--- config.mk ---
export PLATFORM = ihp-sg13g2
export DESIGN_NAME = pipeline_hazard_ctrl
export DESIGN_NICKNAME = d
export VERILOG_FILES = /design/src/rtl/pipe_pkg.sv /design/src/rtl/pipeline_hazard_ctrl_sat_counter.sv /design/src/rtl/pipeline_hazard_ctrl.sv
export SDC_FILE = /design/constraint.sdc
export NUM_CORES = 1
export LEC_CHECK = 0
export BUFFER_PORTS_ARGS = -buffer_cell sg13g2_buf_4
export CAP_MARGIN = 20
export CORE_ASPECT_RATIO = 2
export CORE_MARGIN = 24
export CORE_UTILIZATION = 25
export DETAILED_ROUTE_END_ITERATION = 10
export MAX_ROUTING_LAYER = Metal4
export PLACE_DENSITY = 0.52
export SYNTH_ARGS = -nofsm -noshare
export SYNTH_HDL_FRONTEND = slang
export SYNTH_SLANG_ARGS = --single-unit
--- constraint.sdc ---
create_clock -name Clk -period 1.85 [get_ports Clk]
set_clock_uncertainty 0.15 [all_clocks]
set_input_delay 0.0925 -clock Clk [delete_from_list [all_inputs] [get_ports Clk]]
set_output_delay 0.0925 -clock Clk [all_outputs]
set_load 0.1 [all_outputs]
--- src/rtl/pipe_pkg.sv ---
// Shared constants and event encoding for the pipeline hazard controller.
package pipe_pkg;

    localparam logic [1:0] FWD_REGFILE = 2'b00;
    localparam logic [1:0] FWD_WB      = 2'b01;
    localparam logic [1:0] FWD_MEM     = 2'b10;

    localparam logic [4:0] REG_ZERO = 5'd0;
    localparam logic [4:0] REG_RA   = 5'd31;

    // Hazard events, listed lowest to highest priority.
    typedef enum logic [2:0] {
        EV_NONE,
        EV_JUMP,
        EV_LOAD_USE,
        EV_MULDIV,
        EV_JR,
        EV_BRANCH,
        EV_RESET
    } hazard_e;

endpackage

--- src/rtl/pipeline_hazard_ctrl_sat_counter.sv ---
// Saturating event counter with a synchronous active-low clear.
module sat_counter #(
    parameter int unsigned CNT_W = 16
) (
    input  logic             clk_i,
    input  logic             clr_ni,
    input  logic             inc_i,
    output logic [CNT_W-1:0] cnt_o
);

    logic [CNT_W-1:0] cnt_q, cnt_d;

    always_comb begin
        cnt_d = cnt_q;
        if (inc_i && (cnt_q != '1)) begin
            cnt_d = cnt_q + CNT_W'(1);
        end
    end

    always_ff @(posedge clk_i) begin
        if (!clr_ni) begin
            cnt_q <= '0;
        end else begin
            cnt_q <= cnt_d;
        end
    end

    assign cnt_o = cnt_q;

endmodule

--- src/rtl/pipeline_hazard_ctrl.sv ---
// Stall/flush/forwarding controller for a 5-stage pipeline, with load-use
// interlock, multi-cycle mul/div occupancy and saturating event counters.
module pipeline_hazard_ctrl
    import pipe_pkg::*;
#(
    parameter int unsigned REG_AW        = 5,
    parameter int unsigned MULDIV_LAT    = 4,
    parameter int unsigned BRANCH_IN_MEM = 1,
    parameter int unsigned CNT_W         = 16
) (
    input  logic              Clk,
    input  logic              Reset,
    input  logic [REG_AW-1:0] id_rs,
    input  logic [REG_AW-1:0] id_rt,
    input  logic              id_uses_rs,
    input  logic              id_uses_rt,
    input  logic              id_is_muldiv,
    input  logic              id_jump,
    input  logic [REG_AW-1:0] ex_rs,
    input  logic [REG_AW-1:0] ex_rt,
    input  logic [REG_AW-1:0] ex_rd,
    input  logic              ex_regwrite,
    input  logic              ex_memread,
    input  logic              ex_jr,
    input  logic [REG_AW-1:0] mem_rd,
    input  logic [REG_AW-1:0] wb_rd,
    input  logic              mem_regwrite,
    input  logic              wb_regwrite,
    input  logic              branch_taken,
    output logic              pc_write,
    output logic              if_id_write,
    output logic              id_ex_write,
    output logic              if_id_flush,
    output logic              id_ex_flush,
    output logic              ex_mem_flush,
    output logic [1:0]        fwd_a,
    output logic [1:0]        fwd_b,
    output logic              muldiv_busy,
    output logic [CNT_W-1:0]  stall_cnt,
    output logic [CNT_W-1:0]  flush_cnt
);

    localparam int unsigned BUSY_W = (MULDIV_LAT > 1) ? $clog2(MULDIV_LAT) : 1;
    localparam logic [BUSY_W-1:0] BUSY_LOAD = BUSY_W'(MULDIV_LAT - 1);
    localparam logic BRANCH_FLUSHES_EX = (BRANCH_IN_MEM != 0);

    logic [BUSY_W-1:0] busy_q, busy_d;
    logic              busy;
    logic              load_use;
    logic              muldiv_issue;
    hazard_e           ev;

    // The younger producer (MEM) must win over the older one (WB).
    function automatic logic [1:0] fwd_sel(
        input logic [REG_AW-1:0] src,
        input logic              m_we,
        input logic [REG_AW-1:0] m_rd,
        input logic              w_we,
        input logic [REG_AW-1:0] w_rd
    );
        if (m_we && (m_rd != '0) && (m_rd == src)) begin
            return FWD_MEM;
        end else if (w_we && (w_rd != '0) && (w_rd == src)) begin
            return FWD_WB;
        end
        return FWD_REGFILE;
    endfunction

    assign busy = (busy_q != '0);

    always_comb begin
        load_use = ex_memread && ex_regwrite && (ex_rd != '0) &&
                   ((id_uses_rs && (id_rs == ex_rd)) || (id_uses_rt && (id_rt == ex_rd)));

        if (!Reset)            ev = EV_RESET;
        else if (branch_taken) ev = EV_BRANCH;
        else if (ex_jr)        ev = EV_JR;
        else if (busy)         ev = EV_MULDIV;
        else if (load_use)     ev = EV_LOAD_USE;
        else if (id_jump)      ev = EV_JUMP;
        else                   ev = EV_NONE;
    end

    always_comb begin
        pc_write     = 1'b1;
        if_id_write  = 1'b1;
        id_ex_write  = 1'b1;
        if_id_flush  = 1'b0;
        id_ex_flush  = 1'b0;
        ex_mem_flush = 1'b0;
        fwd_a        = fwd_sel(ex_rs, mem_regwrite, mem_rd, wb_regwrite, wb_rd);
        fwd_b        = fwd_sel(ex_rt, mem_regwrite, mem_rd, wb_regwrite, wb_rd);
        muldiv_busy  = busy;

        unique case (ev)
            EV_RESET: begin
                pc_write     = 1'b0;
                if_id_write  = 1'b0;
                id_ex_write  = 1'b0;
                if_id_flush  = 1'b1;
                id_ex_flush  = 1'b1;
                ex_mem_flush = 1'b1;
                fwd_a        = FWD_REGFILE;
                fwd_b        = FWD_REGFILE;
                muldiv_busy  = 1'b0;
            end
            EV_BRANCH: begin
                if_id_flush  = 1'b1;
                id_ex_flush  = 1'b1;
                ex_mem_flush = BRANCH_FLUSHES_EX;
            end
            EV_JR: begin
                if_id_flush = 1'b1;
                id_ex_flush = 1'b1;
            end
            EV_MULDIV: begin
                pc_write     = 1'b0;
                if_id_write  = 1'b0;
                id_ex_write  = 1'b0;
                ex_mem_flush = 1'b1;
            end
            EV_LOAD_USE: begin
                pc_write    = 1'b0;
                if_id_write = 1'b0;
                id_ex_flush = 1'b1;
            end
            EV_JUMP: begin
                if_id_flush = 1'b1;
            end
            default: ;
        endcase
    end

    // A mul/div only occupies EX once it actually leaves ID (not held, not bubbled).
    assign muldiv_issue = id_is_muldiv && id_ex_write && !id_ex_flush;

    always_comb begin
        busy_d = busy_q;
        if (branch_taken) begin
            busy_d = '0;
        end else if (muldiv_issue) begin
            busy_d = BUSY_LOAD;
        end else if (busy) begin
            busy_d = busy_q - BUSY_W'(1);
        end
    end

    always_ff @(posedge Clk) begin
        if (!Reset) begin
            busy_q <= '0;
        end else begin
            busy_q <= busy_d;
        end
    end

    sat_counter #(
        .CNT_W (CNT_W)
    ) u_stall_cnt (
        .clk_i  (Clk),
        .clr_ni (Reset),
        .inc_i  (!pc_write),
        .cnt_o  (stall_cnt)
    );

    sat_counter #(
        .CNT_W (CNT_W)
    ) u_flush_cnt (
        .clk_i  (Clk),
        .clr_ni (Reset),
        .inc_i  (if_id_flush || id_ex_flush || ex_mem_flush),
        .cnt_o  (flush_cnt)
    );

endmodule
# Yosys cells after proc, flatten, opt, wreduce, memory -nomap -nowiden
# Index checks and enable logic that the tools add are counted.
[word_totals]
ff_bits = 34
latch_bits = 0
ram_bits = 0
rom_bits = 0
input_bits = 47
wordCells = 77
mem_count = 0
[op_classes]
add_sub_neg = 3
multipliers = 0
n_div = 0
n_lt_le_gt_ge = 0
eq_ne = 14
n_shift = 0
muxes = 26
bitwise_logic = 1
reduce_logical = 30
[ops]
columns = ["cell", "n"]
rows = [
  ["$add A16 B1 Y16 const B", 2],
  ["$ne A16 B16 Y1 const B", 2],
  ["$eq A5 B5 Y1", 6],
  ["$mux W2", 12],
  ["$logic_and A1 B1 Y1", 15],
  ["$reduce_bool A5 Y1", 3],
  ["$mux W1", 11],
  ["$eq A3 B3 Y1 const B", 3],
  ["$mux W3", 3],
  ["$reduce_or A4 Y1", 2],
  ["$eq A3 B2 Y1 const B", 2],
  ["$reduce_or A3 Y1", 2],
  ["$reduce_bool A2 Y1", 2],
  ["$reduce_or A2 Y1", 2],
  ["$eq A3 B1 Y1 const B", 1],
  ["$logic_or A1 B1 Y1", 3],
  ["$sub A2 B1 Y2 const B", 1],
  ["$logic_not A1 Y1", 1],
  ["$not A1 Y1", 1],
]

# Depth between registers and ports, before layout
# Gate-level depths: netlist (run 1).
[depth]
ltp_word = 15
ltp_mapped = 8
depth_no_buf = 6

# Cells and area by module
# A second synthesis (run 1) with hierarchy kept.
[unflattened]
cells_unflattened = 263
hier_area_um2 = 4037.0
[modules_own_cells]
columns = ["module", "n_inst", "cells_each", "area_per_inst_um2", "seq_area_each_um2"]
rows = [
  ["sat_counter", 2, 91, 1506.0, 783.8],
  ["pipeline_hazard_ctrl", 1, 81, 1025.1, 98.0],
]

# Worst setup path after synthesis (run 1)
# OpenSTA, ideal clock, no wires.
[synth_timing]
kind = "input to output"
start = "input port Reset"
end = "output port ex_mem_flush"
arrival_time_ns = 1.929
path_slack_ns = -0.322
stages = 5
n_path_buf = 2
path_cell_list = "buf_1 -> inv_1 -> buf_1 -> a21oi_1 -> nand2b_1"
[synth_via]
elab_chain_cells = 4
word_cells_on_any_way = 6
classes_between = "3 x eq/ne; 2 x mux; 1 x reduce/logical"
[synth_rtl]
columns = ["element", "line_no", "source"]
rows = [
  ["from (decl)", "pipeline_hazard_ctrl.sv:12", "input logic Reset,"],
  ["$mux W3 (*)", "pipeline_hazard_ctrl.sv:75", "if (!Reset) ev = EV_RESET;"],
  ["$eq A3 B3 Y1 or $eq A3 B2 Y1 (tied branches)", "pipeline_hazard_ctrl.sv:95", "unique case (ev)"],
  ["$reduce_or A3 Y1 (no source line) (*)", "n/a", ""],
  ["$mux W1 (*)", "pipeline_hazard_ctrl.sv:95", ""],
  ["to (decl)", "pipeline_hazard_ctrl.sv:35", "output logic ex_mem_flush,"],
]
# Mark *: on every way between the ends. The rest lies on a longest branch, timed or not.

# Worst setup path in the final report (run 1)
[layout_timing]
start = "input port branch_taken"
end = "register u_flush_cnt.cnt_q[10], in the netlist u_flush_cnt.cnt_o[10]"
[layout_via]
elab_chain_cells = 8
word_cells_on_any_way = 17
classes_between = "6 x eq/ne; 5 x mux; 6 x reduce/logical"
[layout_rtl]
columns = ["element", "line_no", "source"]
rows = [
  ["from (decl)", "pipeline_hazard_ctrl.sv:29", "input logic branch_taken,"],
  ["$mux W3 (*)", "pipeline_hazard_ctrl.sv:76", "else if (branch_taken) ev = EV_BRANCH;"],
  ["$mux W3 (*)", "pipeline_hazard_ctrl.sv:75", ""],
  ["$eq A3 B3 Y1 (tied with other cells)", "pipeline_hazard_ctrl.sv:95", ""],
  ["$reduce_or A4 Y1 (no source line)", "n/a", ""],
  ["$mux W1", "pipeline_hazard_ctrl.sv:95", ""],
  ["$logic_or A1 B1 Y1", "pipeline_hazard_ctrl.sv:170", ".inc_i (if_id_flush || id_ex_flush || ex_mem_flush),"],
  ["$logic_or A1 B1 Y1 (*)", "pipeline_hazard_ctrl.sv:170", ""],
  ["$logic_and A1 B1 Y1 (*)", "pipeline_hazard_ctrl_sat_counter.sv:15", "if (inc_i && (cnt_q != '1)) begin"],
  ["to (signal assigned)", "pipeline_hazard_ctrl_sat_counter.sv:24", "cnt_q <= cnt_d;"],
  ["to (decl)", "pipeline_hazard_ctrl_sat_counter.sv:11", "logic [CNT_W-1:0] cnt_q, cnt_d;"],
]
# Marks and branches as above.
# A chain may end at the register's enable or synchronous reset.

==> impl_metrics.csv, run 1 <==
group,metric,value,unit
status,outcome,"completed",
final_layout,fillers,1132,
worst_setup_path,arrival,1520,ps
power,p_int,1.473,mW
power,clkPwrFrac,32.5,%
drt,ant_nets,0,
worst_setup_path,r2r_cells,6,
worst_setup_path,slowest_delay,360,ps
clock_tree,root_buffer,"buf_8",
clock_tree,cts.clk_slew.worst_paths,30,ps
clock_tree,clkSinkCount,34,
sta,worst_slack,219.1,ps
drt,via_count,2344,
floorplan,start_util,25.81,%
sta,setup_viol,0,
placed_design,dp_worst_setup_slack,157.6,ps
clock_tree,h-tree-depth,3,
worst_setup_path,critPathLaunch,"branch_taken",
synthesis,synthCells,290,
sta,max_freq,0.6132,GHz
worst_setup_path,crit_path_end,"u_flush_cnt.cnt_o[10]",
final_layout,final_cells,432,
drt,metal3WireLength,5304,µm
clock_tree,postCtsSetupBuffers,0,
drt,viasPerCell,5.426,
floorplan,ios,90,
global_route,track_usage,6.753,%
synthesis,ys_warn_count,1,
drt,wl_per_cell,26.44,µm
floorplan,core,0.01698,mm²
run,drv_cap,0,
drt,firstDrtPassIters,4,
final_layout,multi_input_area,0.002440,mm²
final_layout,layout_common_cells,"buf_4, dfrbpq_1, tiehi, inv_1, nand3_1",
worst_setup_path,crit_fanout,8,
clock_tree,cts_buffer_depth,2,
synthesis,synth.avg_cell_area,15.12,µm²
floorplan,rows,48,
sta,hold_viol,0,
sta,hold_ws,14.52,ps
global_route,grt_pass1_vias,2382,
power,pwr-share-seq,54.9,%
power,p_leak,707.4,nW
worst_setup_path,cp_slowest_cell,"dlygate4sd3_1",
worst_setup_path,start_kind,"primary input",
global_route,grt_pass1_wl,17230,µm
final_layout,drive_gt1_share,25.46,%
final_layout,final_common_cell,"buf_4",
final_layout,regArea,0.001666,mm²
floorplan,dieHeight,235.3,µm
final_layout,diodes,0,
sta,drv_fanout,0,
drt,wl_metal2,5954,µm
global_route,antenna_found_initial,0,
floorplan,fp.dieW,141.6,µm
clock_tree,cts_buffers,9,
worst_hold_path,hold_class,"in -> reg",
worst_setup_path,r2r-end,"u_stall_cnt.cnt_o[12]",
placed_design,gp_congestion,0.7043,
drt,drt-initial-drc-count,64,
drt,wl,11420,µm
worst_setup_path,rrSetupSlack,370,ps
synthesis,ys_seq_area_share,38.00,%
worst_setup_path,path_cells,"dlygate4sd3_1 -> buf_4 -> nor2b_1 -> nand2b_1 -> nor3_1 -> o21ai_1 -> buf_8 -> buf_1 -> buf_1 -> a21o_1 -> a21oi_1",
placed_design,hpwl,9422,µm
global_route,grt-ovfl-total,0,
power,worst_ir_drop_vdd,3297,µV
worst_setup_path,critical_path.most_common_cell,"buf_1",
sta,finalMaxSlewViolations,0,
synthesis,syn_area,0.004384,mm²
clock_tree,post_cts_resized,0,
final_layout,finalNetCount,475,
synthesis,ys_types,32,
sta,slew_headroom,88.53,%
final_layout,final_cell_area,0.006183,mm²
clock_tree,cts_tree,"built",
synthesis,synth_ff_type,"dfrbpq_1",
power,combPwrFrac,12.6,%
sta,post-route-min-period,1631,ps
worst_setup_path,rr_startpoint,"u_stall_cnt.cnt_o[5]",
placed_design,placed_cell_area,0.005922,mm²
global_route,grt_max_degree,9,
floorplan,tap_cells,0,
power,p_sw,0.3617,mW
floorplan,dieArea,0.03332,mm²
clock_tree,clock_latency,170,ps
placed_design,numPortBuffers,89,
sta,worstMarginPinSlew,287.6,ps
sta,setup_tns,0,ps
power,power_density,296.8,mW/mm²
sta,rsz0062_at_grt,"false",
final_layout,areaGrowthSynthToFinish,41.06,%
drt,metal4WireLength,162,µm
synthesis,synth_seq_cells,34,
placed_design,placedCellCount,416,
worst_setup_path,required,1740,ps
drt,drc,0,
power,swShare,19.71,%
sta,timing.final.crit_share,88.16,%
worst_setup_path,path_class,"in -> reg",
worst_setup_path,cp-end-kind,"flip-flop",
[metal layers]
metal	vias up	GRT usage, %	share of wire [%]
Metal1	1287	-	-
Metal2	1026	12.35	52
Metal3	31	7.651	46
Metal4	0	0	1.4
Metal5	-	-	0
[how the worst min path moves through the flow]
| stage | start | endpoint | cells past startpoint |
|---|---|---|---|
| after global routing | Reset | busy_q[1] | 3 |
| final | Reset | busy_q[1] | 3 |
| after CTS | Reset | busy_q[1] | 3 |
| after detailed placement | branch_taken | busy_q[0] | 2 |
| after global placement | branch_taken | busy_q[0] | 2 |
| after floorplan | branch_taken | busy_q[0] | 1 |
[cells in the mapped netlist (6+ instances only)]
| library cell | n | area (µm²) |
|---|---|---|
| nand3_1 | 27 | 244.9 |
| inv_1 | 25 | 136.1 |
| nand4_1 | 11 | 119.8 |
| and2_1 | 21 | 190.5 |
| nor4_1 | 7 | 76.20 |
| nand2_1 | 6 | 43.55 |
| nor3_1 | 6 | 54.43 |
| mux2_1 | 12 | 217.7 |
| xnor2_1 | 8 | 116.1 |
| and4_1 | 9 | 130.6 |
| nor2_1 | 21 | 152.4 |
| o21ai_1 | 8 | 72.58 |
| xor2_1 | 22 | 319.3 |
| a21o_1 | 15 | 190.5 |
| dfrbpq_1 | 34 | 1666 |
| buf_1 | 7 | 50.80 |
| a21oi_1 | 19 | 172.4 |
[metrics by stage]
step / util [%] / power [mW]
4_1_cts: 36.41 / 1.862
5_1_grt: 36.41 / 1.908
3_3_place_gp: 34.87 / 1.245
6_report: 36.41 / 1.835
3_5_place_dp: 34.87 / 1.247
2_1_floorplan: - / 1.145
[cell type report]
type	instances	share of cell area, %
Clock inverter	6	0.5282
Inverter	25	2.201
Timing Repair Buffer	107	23.44
Tie cell	34	3.991
Clock buffer	9	3.433
Sequential cell	34	26.94
Multi-Input combinational cell	217	39.47
[critical path, delay by kind of cell]
kind / cells / cell delay [ps]
buffers and inverters: 5 / 830
AND/OR/NAND/NOR: 3 / 300
AO/OA/AOI/OAI: 3 / 300
[registers in the layout (all words and copies together) (netlist names)]
name / flops
busy_q: 2
u_flush_cnt.cnt_o: 16
u_stall_cnt.cnt_o: 16
[timing repair]
action | in CTS | in global routing
hold buffers | 1 | 0
hold endpoints to repair | 2 | 0
endpoints found under the setup margin | 0 | 0
[kinds of logic (layout without fill, tap and decap cells)]
family	after synthesis	count (layout)	share of synthesized area, %
other	1	34	0.1656
DFF	34	34	38.00
buffers and inverters	38	147	6.871
and+or+nand+nor	130	130	29.22
AOI/OAI and AO/OA	45	45	10.84
muxes	12	12	4.967
xor gates and xnor gates	30	30	9.934
[power groups by stage]
stage / registers (mW) / clock network [mW] / logic [mW]
global placement: 1.02 / 0 / 0.228
CTS: 1.01 / 0.623 / 0.232
finish: 1.01 / 0.597 / 0.230
global route: 1.01 / 0.651 / 0.249
detailed placement: 1.02 / 0 / 0.230
floorplan: 1.03 / 0 / 0.111
Power figures use the tool's default switching activity.
==> run 2, diff against run 1 <==
--- a/config.mk
+++ b/config.mk
@@ -11,6 +11,7 @@
 export CORE_MARGIN = 24
 export CORE_UTILIZATION = 25
 export DETAILED_ROUTE_END_ITERATION = 10
+export GPL_TIMING_DRIVEN = 0
 export MAX_ROUTING_LAYER = Metal4
 export PLACE_DENSITY = 0.52
 export SYNTH_ARGS = -nofsm -noshare
==> impl_metrics.csv, run 2 (same netlist as run 1, synthesis figures left out) <==
group,metric,value,unit
status,outcome,"completed",
global_route,antenna_found_initial,0,
placed_design,placed_cell_area,0.006011,mm²
drt,wl_per_cell,27.99,µm
final_layout,fillers,1142,
global_route,grt_max_degree,9,
final_layout,layout_common_cells,"buf_4, dfrbpq_1, tiehi, inv_1, nand3_1",
floorplan,tap_cells,0,
final_layout,areaGrowthSynthToFinish,43.58,%
clock_tree,clkSinkCount,34,
floorplan,start_util,25.81,%
floorplan,fp.dieW,141.6,µm
placed_design,numPortBuffers,89,
power,power_density,292.3,mW/mm²
placed_design,gp_congestion,0.7125,
final_layout,regArea,0.001666,mm²
drt,firstDrtPassIters,4,
floorplan,ios,90,
worst_setup_path,path_class,"in -> out",
final_layout,diodes,0,
floorplan,rows,48,
sta,slew_headroom,89.58,%
sta,worstMarginPinSlew,261.4,ps
final_layout,final_common_cell,"buf_4",
drt,wl,12260,µm
sta,post-route-min-period,1674,ps
clock_tree,cts_buffer_depth,2,
placed_design,dp_worst_setup_slack,-212.5,ps
sta,hold_viol,0,
final_layout,multi_input_area,0.002440,mm²
drt,drt-initial-drc-count,110,
drt,drc,0,
worst_setup_path,arrival,1430,ps
worst_setup_path,start_kind,"primary input",
sta,worst_slack,175.5,ps
worst_setup_path,cp-end-kind,"primary output",
floorplan,core,0.01698,mm²
clock_tree,cts_tree,"built",
worst_setup_path,required,1610,ps
sta,timing.final.crit_share,90.51,%
drt,ant_nets,0,
final_layout,drive_gt1_share,27.17,%
power,worst_ir_drop_vdd,2779,µV
clock_tree,cts_buffers,9,
placed_design,hpwl,10400,µm
power,p_leak,698.2,nW
clock_tree,h-tree-depth,3,
worst_setup_path,crit_fanout,8,
sta,setup_viol,0,
clock_tree,root_buffer,"buf_8",
final_layout,final_cell_area,0.006294,mm²
worst_hold_path,hold_class,"in -> reg",
global_route,grt-ovfl-total,0,
run,drv_cap,0,
sta,hold_ws,16.93,ps
global_route,grt_pass1_wl,18370,µm
final_layout,final_cells,438,
global_route,track_usage,7.323,%
placed_design,placedCellCount,421,
global_route,grt_pass1_vias,2492,
sta,max_freq,0.5972,GHz
floorplan,dieArea,0.03332,mm²
drt,viasPerCell,5.354,
clock_tree,cts.clk_slew.worst_paths,30,ps
sta,finalMaxSlewViolations,0,
floorplan,dieHeight,235.3,µm
drt,via_count,2345,
final_layout,finalNetCount,481,
sta,rsz0062_at_grt,"false",
clock_tree,clock_latency,170,ps
sta,drv_fanout,0,
[run 2: changes by cell type in the layout (fill, tap and decap cells not counted)]
cell / change
inv_1: -1
buf_4: +4
inv_2: +1
buf_2: +2
buf_8: +2
buf_1: -2
[run 2: per-stage QoR]
stage	util, %	setup TNS, ps	power (mW)
floorplan	-	0	1.145
global placement	35.01	0	1.249
detailed placement	35.40	-458.3	1.256
CTS	36.97	0	1.852
global route	37.06	0	1.905
finish	37.06	0	1.840
[run 2: final cells by class]
class	instances	area share [%]
clock inverter	6	0.5189
sequential	34	26.46
buffer	13	2.623
inverter	25	2.191
timing repair buffer	100	22.14
tie	34	3.920
multi-input combinational	217	38.77
clock buffer	9	3.373
[run 2: timing repair]
item,CTS,global route
setup buffers,0,1
endpoints found under the hold margin,2,0
setup endpoints to repair,2,2
pin swaps,0,1
resized for setup,3,3
hold buffers,1,0
[run 2: worst paths after layout]
| path | start | to | slack [ps] | cells after the start |
|---|---|---|---|---|
| hold / removal | Reset | busy_q[1] | 20 | 3 |
| setup reg to reg | busy_q[1] | u_flush_cnt.cnt_o[3] | 320 | 9 |
| setup / recovery | Reset | pc_write | 180 | 11 |
| hold reg to reg | busy_q[0] | busy_q[0] | 130 | 1 |
[run 2: power breakdown]
part	internal (mW)	switching [mW]	total, mW
sequential	1.00	0.00491	1.01
clock	0.366	0.223	0.590
combinational	0.108	0.132	0.241
[run 2: metal layers]
layer	up-vias	GRT usage [%]	routed length [µm]
Metal1	1306	-	-
Metal2	1021	13.65	6662
Metal3	18	8.092	5543
Metal4	0	0	55
Metal5	-	-	0
[run 2: critical path: stages]
cell	delay [ps]
buf_4	70
buf_1	140
buf_4	170
inv_2	90
buf_1	120
buf_2	150
buf_1	120
buf_2	150
nor2_2	90
buf_1	80
buf_4	160
==> run 3, diff against run 2 <==
--- a/config.mk
+++ b/config.mk
@@ -8,12 +8,13 @@
 export BUFFER_PORTS_ARGS = -buffer_cell sg13g2_buf_4
 export CAP_MARGIN = 20
 export CORE_ASPECT_RATIO = 2
-export CORE_MARGIN = 24
+export CORE_MARGIN = 20
 export CORE_UTILIZATION = 25
 export DETAILED_ROUTE_END_ITERATION = 10
 export GPL_TIMING_DRIVEN = 0
 export MAX_ROUTING_LAYER = Metal4
 export PLACE_DENSITY = 0.52
+export SKIP_CTS_REPAIR_TIMING = 1
 export SYNTH_ARGS = -nofsm -noshare
 export SYNTH_HDL_FRONTEND = slang
 export SYNTH_SLANG_ARGS = --single-unit
==> impl_metrics.csv, run 3 (same netlist as run 1, synthesis figures left out) <==
group,metric,value,unit
drt,drt-initial-drc-count,134,
final_layout,final_common_cell,"buf_4",
global_route,grt_max_degree,9,
global_route,grt-ovfl-total,0,
worst_setup_path,path_cells,"buf_4 -> or4_2 -> o21ai_1 -> nand2b_1 -> o21ai_1 -> buf_4 -> buf_8 -> buf_1 -> nor2_2 -> buf_1 -> buf_4",
final_layout,layout_common_cells,"buf_4, dfrbpq_1, tiehi, inv_1, nand3_1",
placed_design,gp_congestion,0.7401,
sta,setup_tns,0,ps
worst_setup_path,critical_path.most_common_cell,"buf_4",
sta,rsz0062_at_grt,"false",
worst_setup_path,arrival,1460,ps
final_layout,final_cells,437,
clock_tree,clkSinkCount,34,
sta,hold_viol,0,
sta,worst_slack,151.4,ps
drt,metal4WireLength,257,µm
floorplan,ios,90,
clock_tree,root_buffer,"buf_8",
worst_setup_path,path_buf_inv,6,
sta,hold_ws,12.61,ps
drt,wl,11820,µm
final_layout,finalNetCount,480,
clock_tree,cts.clk_slew.worst_paths,30,ps
worst_setup_path,path_delay_family,"buffers and inverters",
drt,wl_metal2,6503,µm
floorplan,tap_cells,0,
worst_setup_path,slowest_delay,250,ps
worst_setup_path,rrSetupSlack,330,ps
status,outcome,"completed",
placed_design,numPortBuffers,89,
global_route,track_usage,7.762,%
sta,worstMarginPinSlew,265.8,ps
power,p_leak,692.5,nW
sta,setup_viol,0,
clock_tree,h-tree-depth,3,
worst_setup_path,cp_slowest_cell,"or4_2",
drt,ant_nets,0,
floorplan,start_util,25.95,%
sta,drv_fanout,0,
worst_setup_path,required,1610,ps
clock_tree,cts_buffer_depth,2,
sta,post-route-min-period,1699,ps
clock_tree,clock_latency,170,ps
sta,finalMaxSlewViolations,0,
power,power_density,293.4,mW/mm²
worst_hold_path,hold_class,"in -> reg",
placed_design,dp_worst_setup_slack,-219.7,ps
floorplan,dieArea,0.03037,mm²
final_layout,diodes,0,
final_layout,areaGrowthSynthToFinish,43.38,%
placed_design,hpwl,9884,µm
drt,drc,0,
drt,via_count,2374,
worst_setup_path,start_kind,"primary input",
final_layout,drive_gt1_share,27.00,%
global_route,grt_pass1_wl,17790,µm
drt,firstDrtPassIters,4,
drt,wl_per_cell,27.04,µm
placed_design,placedCellCount,421,
clock_tree,cts_buffers,9,
sta,timing.final.crit_share,91.81,%
worst_setup_path,path_class,"in -> out",
drt,viasPerCell,5.432,
clock_tree,cts_tree,"built",
floorplan,core,0.01690,mm²
power,worst_ir_drop_vdd,3180,µV
worst_setup_path,cp-end-kind,"primary output",
sta,max_freq,0.5887,GHz
floorplan,fp.dieW,133.6,µm
drt,metal3WireLength,5054,µm
worst_setup_path,crit_fanout,8,
run,drv_cap,0,
sta,slew_headroom,89.40,%
floorplan,dieHeight,227.3,µm
global_route,antenna_found_initial,0,
floorplan,rows,48,
global_route,grt_pass1_vias,2495,
## run 3: cell count changes in the layout (fill, tap and decap cells not counted), sizes merged
cell / previous run / this run
buf: 121 / 120
## run 3: per-layer routing
layer	track usage [%]	vias up	part of all wire, %
Metal2	14.82	1035	55
Metal3	8.263	42	43
Metal1	-	1297	-
Metal4	0.04655	0	2.2
Metal5	-	-	0
## run 3: worst reg2reg max path: stages (launching register included)
cell and delay [ps]:
dfrbpq_1 190, or2_1 70, buf_1 150, nor3_1 80, o21ai_1 70, buf_4 160, buf_4 110, buf_1 180
nand3_1 120, a21oi_1 100
## run 3: layout make-up
cell class / instances / area [µm²]
Inverter: 25 / 137.9
Tie cell: 34 / 246.8
Timing Repair Buffer: 99 / 1384
Multi-Input combinational cell: 217 / 2440
Sequential cell: 34 / 1666
Buffer: 13 / 165.1
Clock buffer: 9 / 212.3
Clock inverter: 6 / 32.66
Fill cell: 1132 / 10610
## run 3: worst paths after layout
check | startpoint | end | depth (start not counted)
setup / recovery | ex_rd[4] | pc_write | 11
hold / removal | Reset | busy_q[1] | 3
setup reg to reg | busy_q[0] | u_flush_cnt.cnt_o[3] | 9
hold reg to reg | busy_q[0] | busy_q[0] | 1
## run 3: per-stage QoR
step	util (%)	area (µm²)	power [mW]
after global placement	35.19	5946	1.248
after detailed placement	35.58	6011	1.255
after CTS	37.03	6256	1.859
after floorplan	-	4654	1.145
after global routing	37.20	6285	1.909
final	37.20	6285	1.844
## run 3: power by group
part	internal, mW	switching (mW)
clock	0.366	0.229
combinational	0.108	0.131
sequential	1.00	0.00463
total	1.48	0.366
